`src/rtl/rotate_scheduler_if.sv`:
```
// Board-side control/status bundle of the rotation scheduler: run/dir/step/load
// requests in, rotation select, change pulse and FSM state out.
interface rotate_scheduler_if;
  logic       RUN;
  logic       DIR;
  logic       STEP;
  logic       LOAD;
  logic [2:0] LOAD_VAL;
  logic [2:0] SEL;
  logic       TICK;
  logic [1:0] STATE;

  modport master (
    output RUN, DIR, STEP, LOAD, LOAD_VAL,
    input  SEL, TICK, STATE
  );

  modport slave (
    input  RUN, DIR, STEP, LOAD, LOAD_VAL,
    output SEL, TICK, STATE
  );
endinterface

```
`src/rtl/rotate_scheduler.sv`:
```
// Generates the rotation select for the 5-digit display mux: prescaled auto-rotate,
// pause, direction, synchronized single-step and direct load. Macro ROT_DWELL_EN adds a hold at position 0.
module rotate_scheduler #(
  parameter int unsigned TICK_DIV    = 50000000,
  parameter int unsigned POSITIONS   = 5,
  parameter int unsigned DWELL_TICKS = 3
) (
  input  logic              CLOCK_50,
  input  logic              RESET_N,
  rotate_scheduler_if.slave bus
);

  localparam int unsigned      CNT_W    = $clog2(TICK_DIV);
  localparam logic [CNT_W-1:0] CNT_LAST = CNT_W'(TICK_DIV - 1);
  localparam logic [2:0]       SEL_LAST = 3'(POSITIONS - 1);
  localparam logic [3:0]       POS_LIM  = 4'(POSITIONS);

  typedef enum logic [1:0] {
    ST_PAUSED  = 2'd0,
    ST_RUNNING = 2'd1,
    ST_DWELL   = 2'd2
  } state_e;

  state_e           state_q, state_d;
  logic [2:0]       sel_q, sel_d;
  logic             tick_q, tick_d;
  logic [CNT_W-1:0] cnt_q, cnt_d;
  logic             sync1_q, sync2_q, step_prev_q;
  logic             step_pulse;
  logic             tick_int;
  logic             adv;

`ifdef ROT_DWELL_EN
  localparam int unsigned DW_W = (DWELL_TICKS > 0) ? $clog2(DWELL_TICKS + 1) : 1;
  logic [DW_W-1:0] dwell_q, dwell_d;
`else
  if (DWELL_TICKS > 0) begin : g_dwell_unused
  end
`endif

  function automatic logic [2:0] next_sel(input logic [2:0] cur, input logic dir);
    logic [2:0] res;
    if (dir == 1'b0) begin
      res = (cur >= SEL_LAST) ? 3'd0 : cur + 3'd1;
    end else begin
      res = (cur == 3'd0) ? SEL_LAST : cur - 3'd1;
    end
    return res;
  endfunction

  function automatic logic [2:0] load_sel(input logic [2:0] val);
    return ({1'b0, val} < POS_LIM) ? val : 3'd0;
  endfunction

  assign step_pulse = sync2_q & ~step_prev_q;
  assign tick_int   = (state_q != ST_PAUSED) && (cnt_q == CNT_LAST);

  // STEP synchronizer and edge-history registers
  always_ff @(posedge CLOCK_50 or negedge RESET_N) begin
    if (!RESET_N) begin
      sync1_q     <= 1'b0;
      sync2_q     <= 1'b0;
      step_prev_q <= 1'b0;
    end else begin
      sync1_q     <= bus.STEP;
      sync2_q     <= sync1_q;
      step_prev_q <= sync2_q;
    end
  end

  // FSM, select, prescaler and change-pulse registers
  always_ff @(posedge CLOCK_50 or negedge RESET_N) begin
    if (!RESET_N) begin
      state_q <= ST_PAUSED;
      sel_q   <= 3'd0;
      tick_q  <= 1'b0;
      cnt_q   <= '0;
`ifdef ROT_DWELL_EN
      dwell_q <= '0;
`endif
    end else begin
      state_q <= state_d;
      sel_q   <= sel_d;
      tick_q  <= tick_d;
      cnt_q   <= cnt_d;
`ifdef ROT_DWELL_EN
      dwell_q <= dwell_d;
`endif
    end
  end

  // Next-state logic: LOAD beats a pause request, which beats tick/step advances
  always_comb begin
    state_d = state_q;
    sel_d   = sel_q;
    cnt_d   = cnt_q;
    adv     = 1'b0;
`ifdef ROT_DWELL_EN
    dwell_d = dwell_q;
`endif
    case (state_q)
      ST_PAUSED: begin
        cnt_d = '0;
        if (bus.RUN) begin
          state_d = ST_RUNNING;
        end else begin
          adv = step_pulse;
        end
      end
      ST_RUNNING: begin
        if (!bus.RUN) begin
          state_d = ST_PAUSED;
          cnt_d   = '0;
        end else begin
          cnt_d = tick_int ? '0 : cnt_q + CNT_W'(1);
          adv   = tick_int;
        end
      end
`ifdef ROT_DWELL_EN
      ST_DWELL: begin
        if (!bus.RUN) begin
          state_d = ST_PAUSED;
          cnt_d   = '0;
        end else begin
          cnt_d = tick_int ? '0 : cnt_q + CNT_W'(1);
          if (tick_int) begin
            if (dwell_q <= DW_W'(1)) begin
              dwell_d = '0;
              state_d = ST_RUNNING;
            end else begin
              dwell_d = dwell_q - DW_W'(1);
            end
          end else begin
            dwell_d = dwell_q;
          end
        end
      end
`endif
      default: begin
        state_d = ST_PAUSED;
        cnt_d   = '0;
      end
    endcase

    if (adv) begin
      sel_d = next_sel(sel_q, bus.DIR);
`ifdef ROT_DWELL_EN
      // Only an automatic advance that closes a full cycle starts the hold
      if ((state_q == ST_RUNNING) && (sel_d == 3'd0)) begin
        state_d = ST_DWELL;
        dwell_d = DW_W'(DWELL_TICKS);
      end else begin
        state_d = state_d;
      end
`endif
    end else begin
      sel_d = sel_q;
    end

    if (bus.LOAD) begin
      sel_d   = load_sel(bus.LOAD_VAL);
      cnt_d   = '0;
      state_d = (state_q == ST_DWELL) ? ST_RUNNING : state_q;
    end else begin
      cnt_d = cnt_d;
    end

    tick_d = (sel_d != sel_q);
  end

  assign bus.SEL   = sel_q;
  assign bus.TICK  = tick_q;
  assign bus.STATE = state_q;

endmodule

```
`src/flat_wrapper.sv`:
```
// flat-port wrapper written by rule: the top's interface ports become plain ports
module rotate_scheduler_flat 
#(
  parameter int unsigned TICK_DIV    = 50000000,
  parameter int unsigned POSITIONS   = 5,
  parameter int unsigned DWELL_TICKS = 3
)
  (CLOCK_50, RESET_N, bus_RUN, bus_DIR, bus_STEP, bus_LOAD, bus_LOAD_VAL, bus_SEL, bus_TICK, bus_STATE);
  rotate_scheduler_if bus_i ();
  input  logic CLOCK_50;
  input  logic RESET_N;
  input wire logic [$bits(bus_i.RUN)-1:0] bus_RUN;
  input wire logic [$bits(bus_i.DIR)-1:0] bus_DIR;
  input wire logic [$bits(bus_i.STEP)-1:0] bus_STEP;
  input wire logic [$bits(bus_i.LOAD)-1:0] bus_LOAD;
  input wire logic [$bits(bus_i.LOAD_VAL)-1:0] bus_LOAD_VAL;
  output wire logic [$bits(bus_i.SEL)-1:0] bus_SEL;
  output wire logic [$bits(bus_i.TICK)-1:0] bus_TICK;
  output wire logic [$bits(bus_i.STATE)-1:0] bus_STATE;
  assign bus_i.RUN = bus_RUN;
  assign bus_i.DIR = bus_DIR;
  assign bus_i.STEP = bus_STEP;
  assign bus_i.LOAD = bus_LOAD;
  assign bus_i.LOAD_VAL = bus_LOAD_VAL;
  assign bus_SEL = bus_i.SEL;
  assign bus_TICK = bus_i.TICK;
  assign bus_STATE = bus_i.STATE;
  rotate_scheduler #(.TICK_DIV(TICK_DIV), .POSITIONS(POSITIONS), .DWELL_TICKS(DWELL_TICKS)) u_core (.CLOCK_50(CLOCK_50), .RESET_N(RESET_N), .bus(bus_i));
endmodule
```
`config.mk`:
```
export PLATFORM = asap7
export DESIGN_NAME = rotate_scheduler_flat
export DESIGN_NICKNAME = d
export VERILOG_FILES = /design/src/rtl/rotate_scheduler_if.sv /design/src/rtl/rotate_scheduler.sv /design/src/flat_wrapper.sv
export SDC_FILE = /design/constraint.sdc
export NUM_CORES = 1
export LEC_CHECK = 0
export ABC_AREA = 1
export BUFFER_PORTS_ARGS = -buffer_cell BUFx4_ASAP7_75t_R
export CAP_MARGIN = 25
export CORE_MARGIN = 0.75
export CORE_UTILIZATION = 44
export CORNER = BC
export CTS_BUF_LIST = BUFx2_ASAP7_75t_R BUFx4_ASAP7_75t_R BUFx8_ASAP7_75t_R
export DETAILED_ROUTE_END_ITERATION = 6
export SLEW_MARGIN = 10
export SYNTH_ARGS = -nofsm -noshare
export SYNTH_HDL_FRONTEND = slang
export SYNTH_SLANG_ARGS = --single-unit
```
`constraint.sdc`:
```
# times in ps, capacitances in fF
create_clock -name CLOCK_50 -period 670 [get_ports CLOCK_50]
set_clock_uncertainty 5 [all_clocks]
set_input_delay 100.5 -clock CLOCK_50 [delete_from_list [all_inputs] [get_ports CLOCK_50]]
set_output_delay 100.5 -clock CLOCK_50 [all_outputs]
set_load 2 [all_outputs]
```
==> summary.txt, run 1 <==
power share of the clock group = 0.381
FF+latch count, synth = 34
CTS tree = built
Synth area leaders = DFFASRHQNx1 41%, NAND2x1 9.5%, NOR2x1 9.5%
cell taking the most area after synthesis = DFFASRHQNx1
Via Count = 2002
Hold Crit Class = reg2reg
sequential area share after synthesis = 0.413
crit path DAT = 301 ps
Starting Density = 0.460
P_leak = 0.0159 uW
Post-Route WL = 485 um
most frequent cells in the layout = 41 x INVx1, 34 x NOR2x1, 34 x NAND2x1, 34 x DFFASRHQNx1, 34 x TIEHIx1
fin util = 0.528
Period minus WS final = 281 ps
status = complete, no violations
Die Wd = 9.92 um
Nets = 296
H-tree levels = 2
pin count of the biggest net entering global routing = 35
# IOs = 15
share of cells above drive strength 1 = 0.208
CTS buffer count = 5
Max Freq = 3.56 GHz
Reg power frac = 0.415
CTS Hold Bufs = 0
Worst-path clk slew = 24 ps
Switch Pwr = 41.7 uW
Antenna Violating Nets Remaining = 0
Power Dens Cells = 3320 nW/um2
Max Buffers Root-to-Sink = 2
Core Box Area = 67.8 um2
GRT overflow = 0
number of global-route vias before repair = 1854
MaxCap Viol Count = 0
final hold vios = 0
Crit Path Category = reg2reg
CTS Root Buffer Type = BUFx2
GRT Overall Usage = 0.0662
antenna diode count = 0
post-CTS sizing = 0
startpoint class of the critical path = register
Peak VDD IR = 0.904 mV
port bufs = 13
Net Sw Frac = 0.350
post-synth top area share = 0.413
drc violations = 0
Die Area = 98.4 um2
main flop type after synthesis = DFFASRHQNx1
Syn Inst Count = 240
clk sink count = 34
Max Slew Vio Count = 0
ys async rst share = 1.00
Skew-Pair Late Insertion Delay = 38 ps
DR WL/cell = 1.39 um
Worst EP required = 690 ps
hpwl dp = 372 um
# Post-CTS Setup Buffers = 0
Least-Margin Pin Slew = 117 ps
Mean Syn Cell Area = 0.130 um2
most common cell after layout, fill and taps aside = INVx1
Crit-path slowest cell = AND3x1
RSZ-0062 raised after global routing = false
Post-Syn Area = 31.2 um2
Max FO, Critical Path = 19
Combinational Power Share = 0.204
1st-pass router iterations = 3
max incr delay on CP = 63 ps
routability cong. = 0.575
fin crit share = 0.419
initial DRC count = 14
crit end category = register
Cell Rows = 30
first-pass GRT wire length = 824 um
vias per cell = 5.75
Worst slew margin = 0.634
die height = 9.92 um
Final setup violation count = 0
setup TNS = 0 ps
Area Growth Syn to Fin = 14.7%
Netlist cell types = 32
Cell Chain, Critical Path = NOR2x1, AND2x2, NAND2x1, NOR2x1, NAND2x1, AND3x1, INVx3, AO21x1, AOI21x1
Syn. warnings = 1
Cell Int Power = 77.2 uW
==> kinds of logic (layout without fill, tap and decap cells) <==
group / Yosys count / after routing / share of synthesized area
AO/OA/AOI/OAI: 38 / 38 / 0.130
XOR/XNOR: 5 / 5 / 0.0257
buffers and inverters: 49 / 64 / 0.0813
flip-flops: 34 / 34 / 0.413
other: 2 / 35 / 0.00281
AND/OR/NAND/NOR: 112 / 112 / 0.347
==> per-stage QoR <==
stage,worst slack (ps),cell area [um2],hold slack (ps),cells,power [uW]
4_1_cts,391,35.8,27.7,348,120
6_report,389,35.8,27.6,348,119
3_3_place_gp,386,35.1,27.4,340,75.2
5_1_grt,378,35.8,28.3,348,124
3_5_place_dp,383,35.1,27.4,340,75.2
2_1_floorplan,442,32.6,25.8,273,68.5
==> layout make-up <==
| class | instances | area (um2) |
|---|---|---|
| clock buffer | 7 | 0.612 |
| clock inverter | 1 | 0.0583 |
| fill | 397 | 32.0 |
| inverter | 43 | 1.92 |
| multi-input combinational | 155 | 15.7 |
| sequential | 34 | 12.9 |
| tap | 60 | 1.75 |
| tie | 35 | 1.53 |
| timing repair buffer | 13 | 1.33 |
==> critical path: cells and delay by family, from the launching register on <==
kind                   cells  cell delay, ps
AOI/OAI and AO/OA          2              32
and+or+nand+nor            6             142
buffers and inverters      1              27
DFF                        1              53
==> cells in the mapped netlist, drive strengths merged, types with 2 or more instances <==
cell type and number:
AND2 11, OAI21 6, OR2 2, AOI21 11
INV 43, OR4 2, AO21 10, BUF 6
NAND3 4, NOR3 2, NOR2 37, XOR2 3
NAND2 35, DFFASRHQN 34, OA21 8, AND3 17
AND4 2, XNOR2 2, OA211 2
==> power by group through the flow <==
stage          Combinational, uW  Clock [uW]  Sequential (uW)
3_3_place_gp                24.3           0             50.9
3_5_place_dp                24.4           0             50.9
5_1_grt                     25.8        48.4             49.5
2_1_floorplan               17.9           0             50.7
6_report                    24.2        45.4             49.3
4_1_cts                     24.4        46.1             49.3
==> state kept, by name (all words and copies together), names as in the netlist <==
name / flops
u_core.bus.STATE: 1
u_core.bus.TICK: 1
u_core.sync2_q: 1
u_core.cnt_q: 26
u_core.bus.SEL: 3
u_core.step_prev_q: 1
u_core.sync1_q: 1
==> layer usage <==
| layer | routed length [um] | global-route usage | up-vias |
|---|---|---|---|
| M1 | - | - | 798 |
| M2 | 216 | 0.158 | 1137 |
| M6 | 0 | 0 | 0 |
| M3 | 235 | 0.128 | 53 |
| M5 | 13 | 0.0220 | 0 |
| M7 | 0 | 0 | - |
| M4 | 20 | 0.0153 | 14 |
==> path summary, 6_finish.rpt <==
path | startpoint | slack (ps) | end | cells after the start
min in group asynchronous | RESET_N | 64 | u_core.cnt_q[22]$_DFF_PN0_ | 1
worst min register to register | u_core.sync1_q$_DFF_PN0_ | 28 | u_core.sync2_q$_DFF_PN0_ | 1
worst min-delay path | u_core.sync1_q$_DFF_PN0_ | 28 | u_core.sync2_q$_DFF_PN0_ | 1
worst max-delay path | u_core.cnt_q[5]$_DFF_PN0_ | 389 | u_core.cnt_q[23]$_DFF_PN0_ | 9
worst max register to register | u_core.cnt_q[5]$_DFF_PN0_ | 389 | u_core.cnt_q[23]$_DFF_PN0_ | 9
max in group asynchronous | RESET_N | 577 | u_core.step_prev_q$_DFF_PN0_ | 1
Power figures use the tool's default switching activity.
==> run 2, diff against run 1 <==
- ABC_AREA: 1 -> 0
- clock period: 670 -> 281 ps (I/O delays scaled with it)
==> summary.txt, run 2 <==
status = complete, no violations
Max Buffers Root-to-Sink = 2 (unchanged)
Area Growth Syn to Fin = 19.8%
Largest Register = u_core.cnt_q
1st-pass router iterations = 2 (-1)
CTS Root Buffer Type = BUFx2
overall power = 280 uW (+140%)
Post-Syn Area = 28.1 um2 (-9.8%)
Nets = 266 (-10%)
Mean Syn Cell Area = 0.141 um2 (+8.3%)
Combinational Power Share = 0.219 (+0.015)
multi-input logic area = 13.7 um2 (-13%)
main flop type after synthesis = DFFASRHQNx1
Cell Chain, Critical Path = OR5x1, OR5x1, OR4x1, BUFx3, OR4x1, NAND2x1, OA211x2
Die Area = 90.2 um2 (-8.3%)
Synth area leaders = DFFASRHQNx1 46%, AND3x1 8.7%, NAND2x1 7.2%
Post-DP Area = 32.9 um2 (-6.1%)
H-tree levels = 2 (unchanged)
antenna diode count = 0 (unchanged)
WHS = 7.87 ps (-19.7 ps)
final hold vios = 0 (unchanged)
Post-Route WL = 448 um (-7.6%)
most common cell in the netlist = DFFASRHQNx1
GRT overflow = 0 (unchanged)
Peak VDD IR = 1.75 mV (+94%)
Die Wd = 9.50 um (-4.2%)
Max Freq = 3.63 GHz (+1.9%)
synth cell count leaders = 34 x DFFASRHQNx1, 28 x AND3x1, 23 x NAND2x1
routability cong. = 0.537 (-6.6%)
Max FO, Critical Path = 8 (-11)
power share of the clock group = 0.367 (-0.014)
P_leak = 0.0160 uW (+0.58%)
FILL cells = 353 (-11%)
Core Box Area = 62.2 um2 (-8.3%)
area fraction in and, or, nand and nor cells after synthesis = 0.329 (-0.0179)
RSZ-0062 raised after global routing = false
max incr delay on CP = 51 ps (-12 ps)
Buffers & Inverters on Critical Path = 1 (unchanged)
vias per cell = 6.07 (+5.5%)
drc violations = 0 (unchanged)
fin crit share = 0.980 (+0.561)
Syn. warnings = 1 (unchanged)
Worst-path clk slew = 23 ps (about the same)
sequential area share after synthesis = 0.458 (+0.0448)
pin count of the biggest net entering global routing = 35 (unchanged)
first-pass GRT wire length = 738 um (-10%)
share of cells above drive strength 1 = 0.268 (+0.0601)
Via Count = 1911 (-4.5%)
Worst slew margin = 0.802 (+0.168)
CTS buffer count = 5 (unchanged)
Net Sw Frac = 0.342 (-0.00813)
MaxCap Viol Count = 0 (unchanged)
Switch Pwr = 95.8 uW (+130%)
Antenna Violating Nets Remaining = 0 (unchanged)
Final setup violation count = 0 (unchanged)
port bufs = 13 (unchanged)
hpwl dp = 331 um (-11%)
Worst EP required = 301 ps (-389 ps)
Hold Crit Class = in2async
Syn Inst Count = 200 (-17%)
Least-Margin Pin Slew = 63.4 ps (-53.7 ps)
startpoint class of the critical path = register
Reg power frac = 0.415 (about the same)
Crit Path Category = reg2reg
max reg flops = 26 (unchanged)
post-CTS sizing = 0 (unchanged)
FF+latch count, synth = 34 (unchanged)
Top delay family on crit path = simple AND/OR/NAND/NOR gates
main combinational cell family by area after synthesis = simple AND/OR/NAND/NOR gates
post-synthesis xor/xnor area fraction = 0.0342 (+0.00848)
number of global-route vias before repair = 1757 (-5.2%)
Cell Rows = 29 (-3.3%)
clk sink count = 34 (unchanged)
Crit-path slowest cell = DFFASRHQNx1
DR WL/cell = 1.42 um (+2.0%)
Seq. cell area = 12.9 um2 (unchanged)
Netlist cell types = 26 (-19%)
die height = 9.50 um (-4.2%)
initial DRC count = 44 (+30)
ys async rst share = 1.00 (unchanged)
CTS tree = built
crit end category = register
cell taking the most area after synthesis = DFFASRHQNx1
Power Dens Cells = 8300 nW/um2 (+150%)
Skew-Pair Late Insertion Delay = 38 ps (about the same)
post-synthesis compound-gate area fraction = 0.123 (-0.00665)
GRT Overall Usage = 0.0649 (-0.00131)
cells on worst reg2reg path = 7 (-2)
crit path DAT = 296 ps (-5 ps)
CP Depth = 7 (-2)
post-synth top area share = 0.458 (+0.0448)
# IOs = 15 (unchanged)
Period minus WS final = 275 ps (-5.14 ps)
post-route cell area = 33.7 um2 (-5.7%)
Cell Int Power = 184 uW (+140%)
setup TNS = 0 ps (unchanged)
most frequent cells in the layout = 34 x DFFASRHQNx1, 34 x TIEHIx1, 28 x AND3x1, 23 x NAND2x1, 20 x INVx1
Max Slew Vio Count = 0 (unchanged)
adder-cell area share of the yosys netlist = 0 (unchanged)
Starting Density = 0.453 (-0.00728)
## run 2: changes by cell type after synthesis, moves of 11 or more
cell and delta:
NOR2x1 -33, INVx1 -21, OR3x1 +16, AND3x1 +14, NAND2x1 -11, OR4x1 +11
## run 2: area by class of cell
cell class | instances | area share
Timing Repair Buffer | 25 | 0.0718
Tap cell | 58 | 0.0502
Multi-Input combinational cell | 136 | 0.406
Clock inverter | 1 | 0.00216
Sequential cell | 34 | 0.382
Tie cell | 35 | 0.0454
Inverter | 20 | 0.0260
Clock buffer | 6 | 0.0160
## run 2: path summary, 6_finish.rpt
| kind | from | end | slack (ps) |
|---|---|---|---|
| max | u_core.cnt_q[2]$_DFF_PN0_ | u_core.cnt_q[24]$_DFF_PN0_ | 6 |
| min | RESET_N | u_core.bus.TICK$_DFF_PN0_ | 8 |
| max in group asynchronous | RESET_N | u_core.cnt_q[9]$_DFF_PN0_ | 247 |
| min reg2reg | u_core.sync1_q$_DFF_PN0_ | u_core.sync2_q$_DFF_PN0_ | 24 |
| min in group CLOCK_50 | bus_STEP | u_core.sync1_q$_DFF_PN0_ | 12 |
| max reg2reg | u_core.cnt_q[2]$_DFF_PN0_ | u_core.cnt_q[24]$_DFF_PN0_ | 6 |
## run 2: cells by family (layout without fill, tap and decap cells)
group                  Yosys count  count (layout)
AND/OR/NAND/NOR                102             102
other                            2              35
flip-flops                      34              34
AO/OA/AOI/OAI                   28              28
XOR/XNOR                         6               6
buffers and inverters           28              52
## run 2: per-stage QoR
stage          setup slack [ps]   util  cells
2_1_floorplan             0.900      -    233
3_3_place_gp               6.26  0.530    306
3_5_place_dp               4.49  0.530    306
6_report                   5.55  0.542    315
4_1_cts                    1.97  0.541    314
5_1_grt                    1.08  0.542    315
## run 2: layer usage
layer | global-route usage | routed length (um)
M4 | 0.0198 | 19
M6 | 0 | 0
M5 | 0.0231 | 12
M2 | 0.145 | 188
M3 | 0.129 | 227
M7 | 0 | 0
## run 2: repair_timing
action	4_1_cts	5_1_grt
hold endpoints to repair	1	0
hold buffers	1	0
endpoints found under the setup margin	0	2
setup buffers	0	1
## run 2: power groups by stage
stage                     clock network (uW)  logic (uW)  registers [uW]
after global routing                     110        64.5             116
after CTS                                105        61.4             116
after floorplan                            0        47.4             117
after global placement                     0        60.7             120
final                                    103        61.2             116
after detailed placement                   0        61.0             120
==> run 3, diff against run 2 <==
- CORE_ASPECT_RATIO: not set -> 0.9
- SETUP_SLACK_MARGIN: not set -> 2.0
==> summary.txt, run 3 (synthesis results as in run 2) <==
status = complete, no violations
DR WL/cell = 1.47 um (+3.2%)
port bufs = 13 (unchanged)
RSZ-0062 raised after global routing = false
share of cells above drive strength 1 = 0.271 (+0.00284)
setup TNS = 0 ps (unchanged)
Worst-path clk slew = 24 ps (about the same)
die height = 9.09 um (-4.3%)
1st-pass router iterations = 2 (unchanged)
Period minus WS final = 260 ps (-15.3 ps)
startpoint class of the critical path = register
worst r2r src = u_core.cnt_q[14]$_DFF_PN0_
Worst slew margin = 0.809 (+0.00738)
Crit Path Category = reg2reg
Cell Rows = 27 (-6.9%)
Worst EP required = 310 ps (+9 ps)
GRT overflow = 0 (unchanged)
# Post-CTS Setup Buffers = 0 (unchanged)
Nets = 266 (unchanged)
vias per cell = 6.14 (+1.2%)
setup ws final = 20.9 ps (+15.3 ps)
Die Wd = 9.93 um (+4.5%)
R2R Setup Slk = 21 ps (+15 ps)
number of global-route vias before repair = 1756 (-0.057%)
fin crit share = 0.926 (-0.0544)
pre-CTS WS = 26.3 ps (+21.8 ps)
FILL cells = 343 (-2.8%)
hpwl dp = 343 um (+3.4%)
WHS = 8.16 ps (+0.285 ps)
CTS Root Buffer Type = BUFx2
Max Buffers Root-to-Sink = 2 (unchanged)
H-tree levels = 2 (unchanged)
Post-Route WL = 458 um (+2.2%)
reg2reg end = u_core.cnt_q[7]$_DFF_PN0_
max reg flops = 26 (unchanged)
Die Area = 90.2 um2 (about the same)
Via Count = 1916 (+0.26%)
routability cong. = 0.535 (-0.45%)
Power Dens Cells = 8170 nW/um2 (-1.7%)
Seq. cell area = 12.9 um2 (unchanged)
CTS buffer count = 5 (unchanged)
pin count of the biggest net entering global routing = 35 (unchanged)
Max Freq = 3.84 GHz (+5.9%)
clk sink count = 34 (unchanged)
Antenna Violating Nets Remaining = 0 (unchanged)
crit path DAT = 289 ps (-7 ps)
cells on worst reg2reg path = 7 (unchanged)
drc violations = 0 (unchanged)
P_leak = 0.0159 uW (-0.94%)
GRT Overall Usage = 0.0681 (+0.00322)
crit end category = register
final hold vios = 0 (unchanged)
# IOs = 15 (unchanged)
Area Growth Syn to Fin = 19.1%
initial DRC count = 20 (-55%)
first-pass GRT wire length = 771 um (+4.5%)
Max Slew Vio Count = 0 (unchanged)
Least-Margin Pin Slew = 61.0 ps (-2.36 ps)
most frequent cells in the layout = 34 x DFFASRHQNx1, 34 x TIEHIx1, 28 x AND3x1, 23 x NAND2x1, 20 x INVx1
Peak VDD IR = 1.87 mV (+6.7%)
CP startpoint = u_core.cnt_q[14]$_DFF_PN0_
CTS tree = built
Skew-Pair Late Insertion Delay = 38 ps (about the same)
Worst Setup EP = u_core.cnt_q[7]$_DFF_PN0_
antenna diode count = 0 (unchanged)
Max FO, Critical Path = 13 (+5)
Final setup violation count = 0 (unchanged)
Starting Density = 0.461 (+0.00844)
Core Box Area = 61.0 um2 (-1.8%)
Hold Crit Class = in2async
MaxCap Viol Count = 0 (unchanged)
Largest Register = u_core.cnt_q
multi-input logic area = 13.7 um2 (unchanged)
==> run 3: where the power goes <==
group	internal, uW	total, uW	switching, uW
Combinational	30.2	60.7	30.4
Sequential	112	116	4.49
Clock	34.9	96.7	61.8
==> run 3: area by class of cell <==
| type | count | share of cell area |
|---|---|---|
| tie | 35 | 0.0457 |
| inverter | 20 | 0.0261 |
| timing repair buffer | 25 | 0.0705 |
| clock inverter | 1 | 0.00218 |
| sequential | 34 | 0.385 |
| clock buffer | 7 | 0.0152 |
| multi-input combinational | 136 | 0.409 |
| tap | 54 | 0.0470 |
==> run 3: how the worst min path moves through the flow <==
| stage | startpoint | endpoint | slack (ps) | cells past startpoint |
|---|---|---|---|---|
| finish | RESET_N | u_core.bus.TICK$_DFF_PN0_ | 8 | 1 |
| floorplan | RESET_N | u_core.bus.SEL[0]$_DFF_PN0_ | 20 | 0 |
| global route | RESET_N | u_core.bus.TICK$_DFF_PN0_ | 6 | 1 |
| CTS | RESET_N | u_core.bus.TICK$_DFF_PN0_ | 9 | 1 |
| detailed placement | u_core.sync1_q$_DFF_PN0_ | u_core.sync2_q$_DFF_PN0_ | 27 | 1 |
| global placement | u_core.sync1_q$_DFF_PN0_ | u_core.sync2_q$_DFF_PN0_ | 26 | 1 |
==> run 3: worst max-delay path: stages, from the launching register on <==
cell	delay (ps)
DFFASRHQNx1	57
OR4x1	31
OR4x1	31
OR3x1	32
OR3x1	28
AND2x2	28
BUFx3	26
AND3x1	15
==> run 3: timing repair <==
action / in CTS / in global routing
gates resized for setup: 0 / 0
endpoints found under the hold margin: 1 / 0
hold buffers: 1 / 0
==> run 3: layer usage <==
layer / part of all wire / GRT usage / up-vias / wire (um)
M1: - / - / 765 / -
M2: 0.44 / 0.159 / 1089 / 203
M3: 0.50 / 0.134 / 48 / 228
M4: 0.035 / 0.0167 / 14 / 16
M5: 0.022 / 0.0227 / 0 / 10
M6: 0 / 0 / 0 / 0
M7: 0 / 0 / - / 0
==> run 3: stage by stage <==
stage | total power [uW] | instances | instance area, um2 | utilization
after global placement | 180 | 303 | 32.8 | 0.538
after global routing | 286 | 312 | 33.5 | 0.549
after detailed placement | 180 | 303 | 32.8 | 0.538
after CTS | 276 | 312 | 33.5 | 0.549
final | 274 | 312 | 33.5 | 0.549
after floorplan | 165 | 233 | 29.6 | -
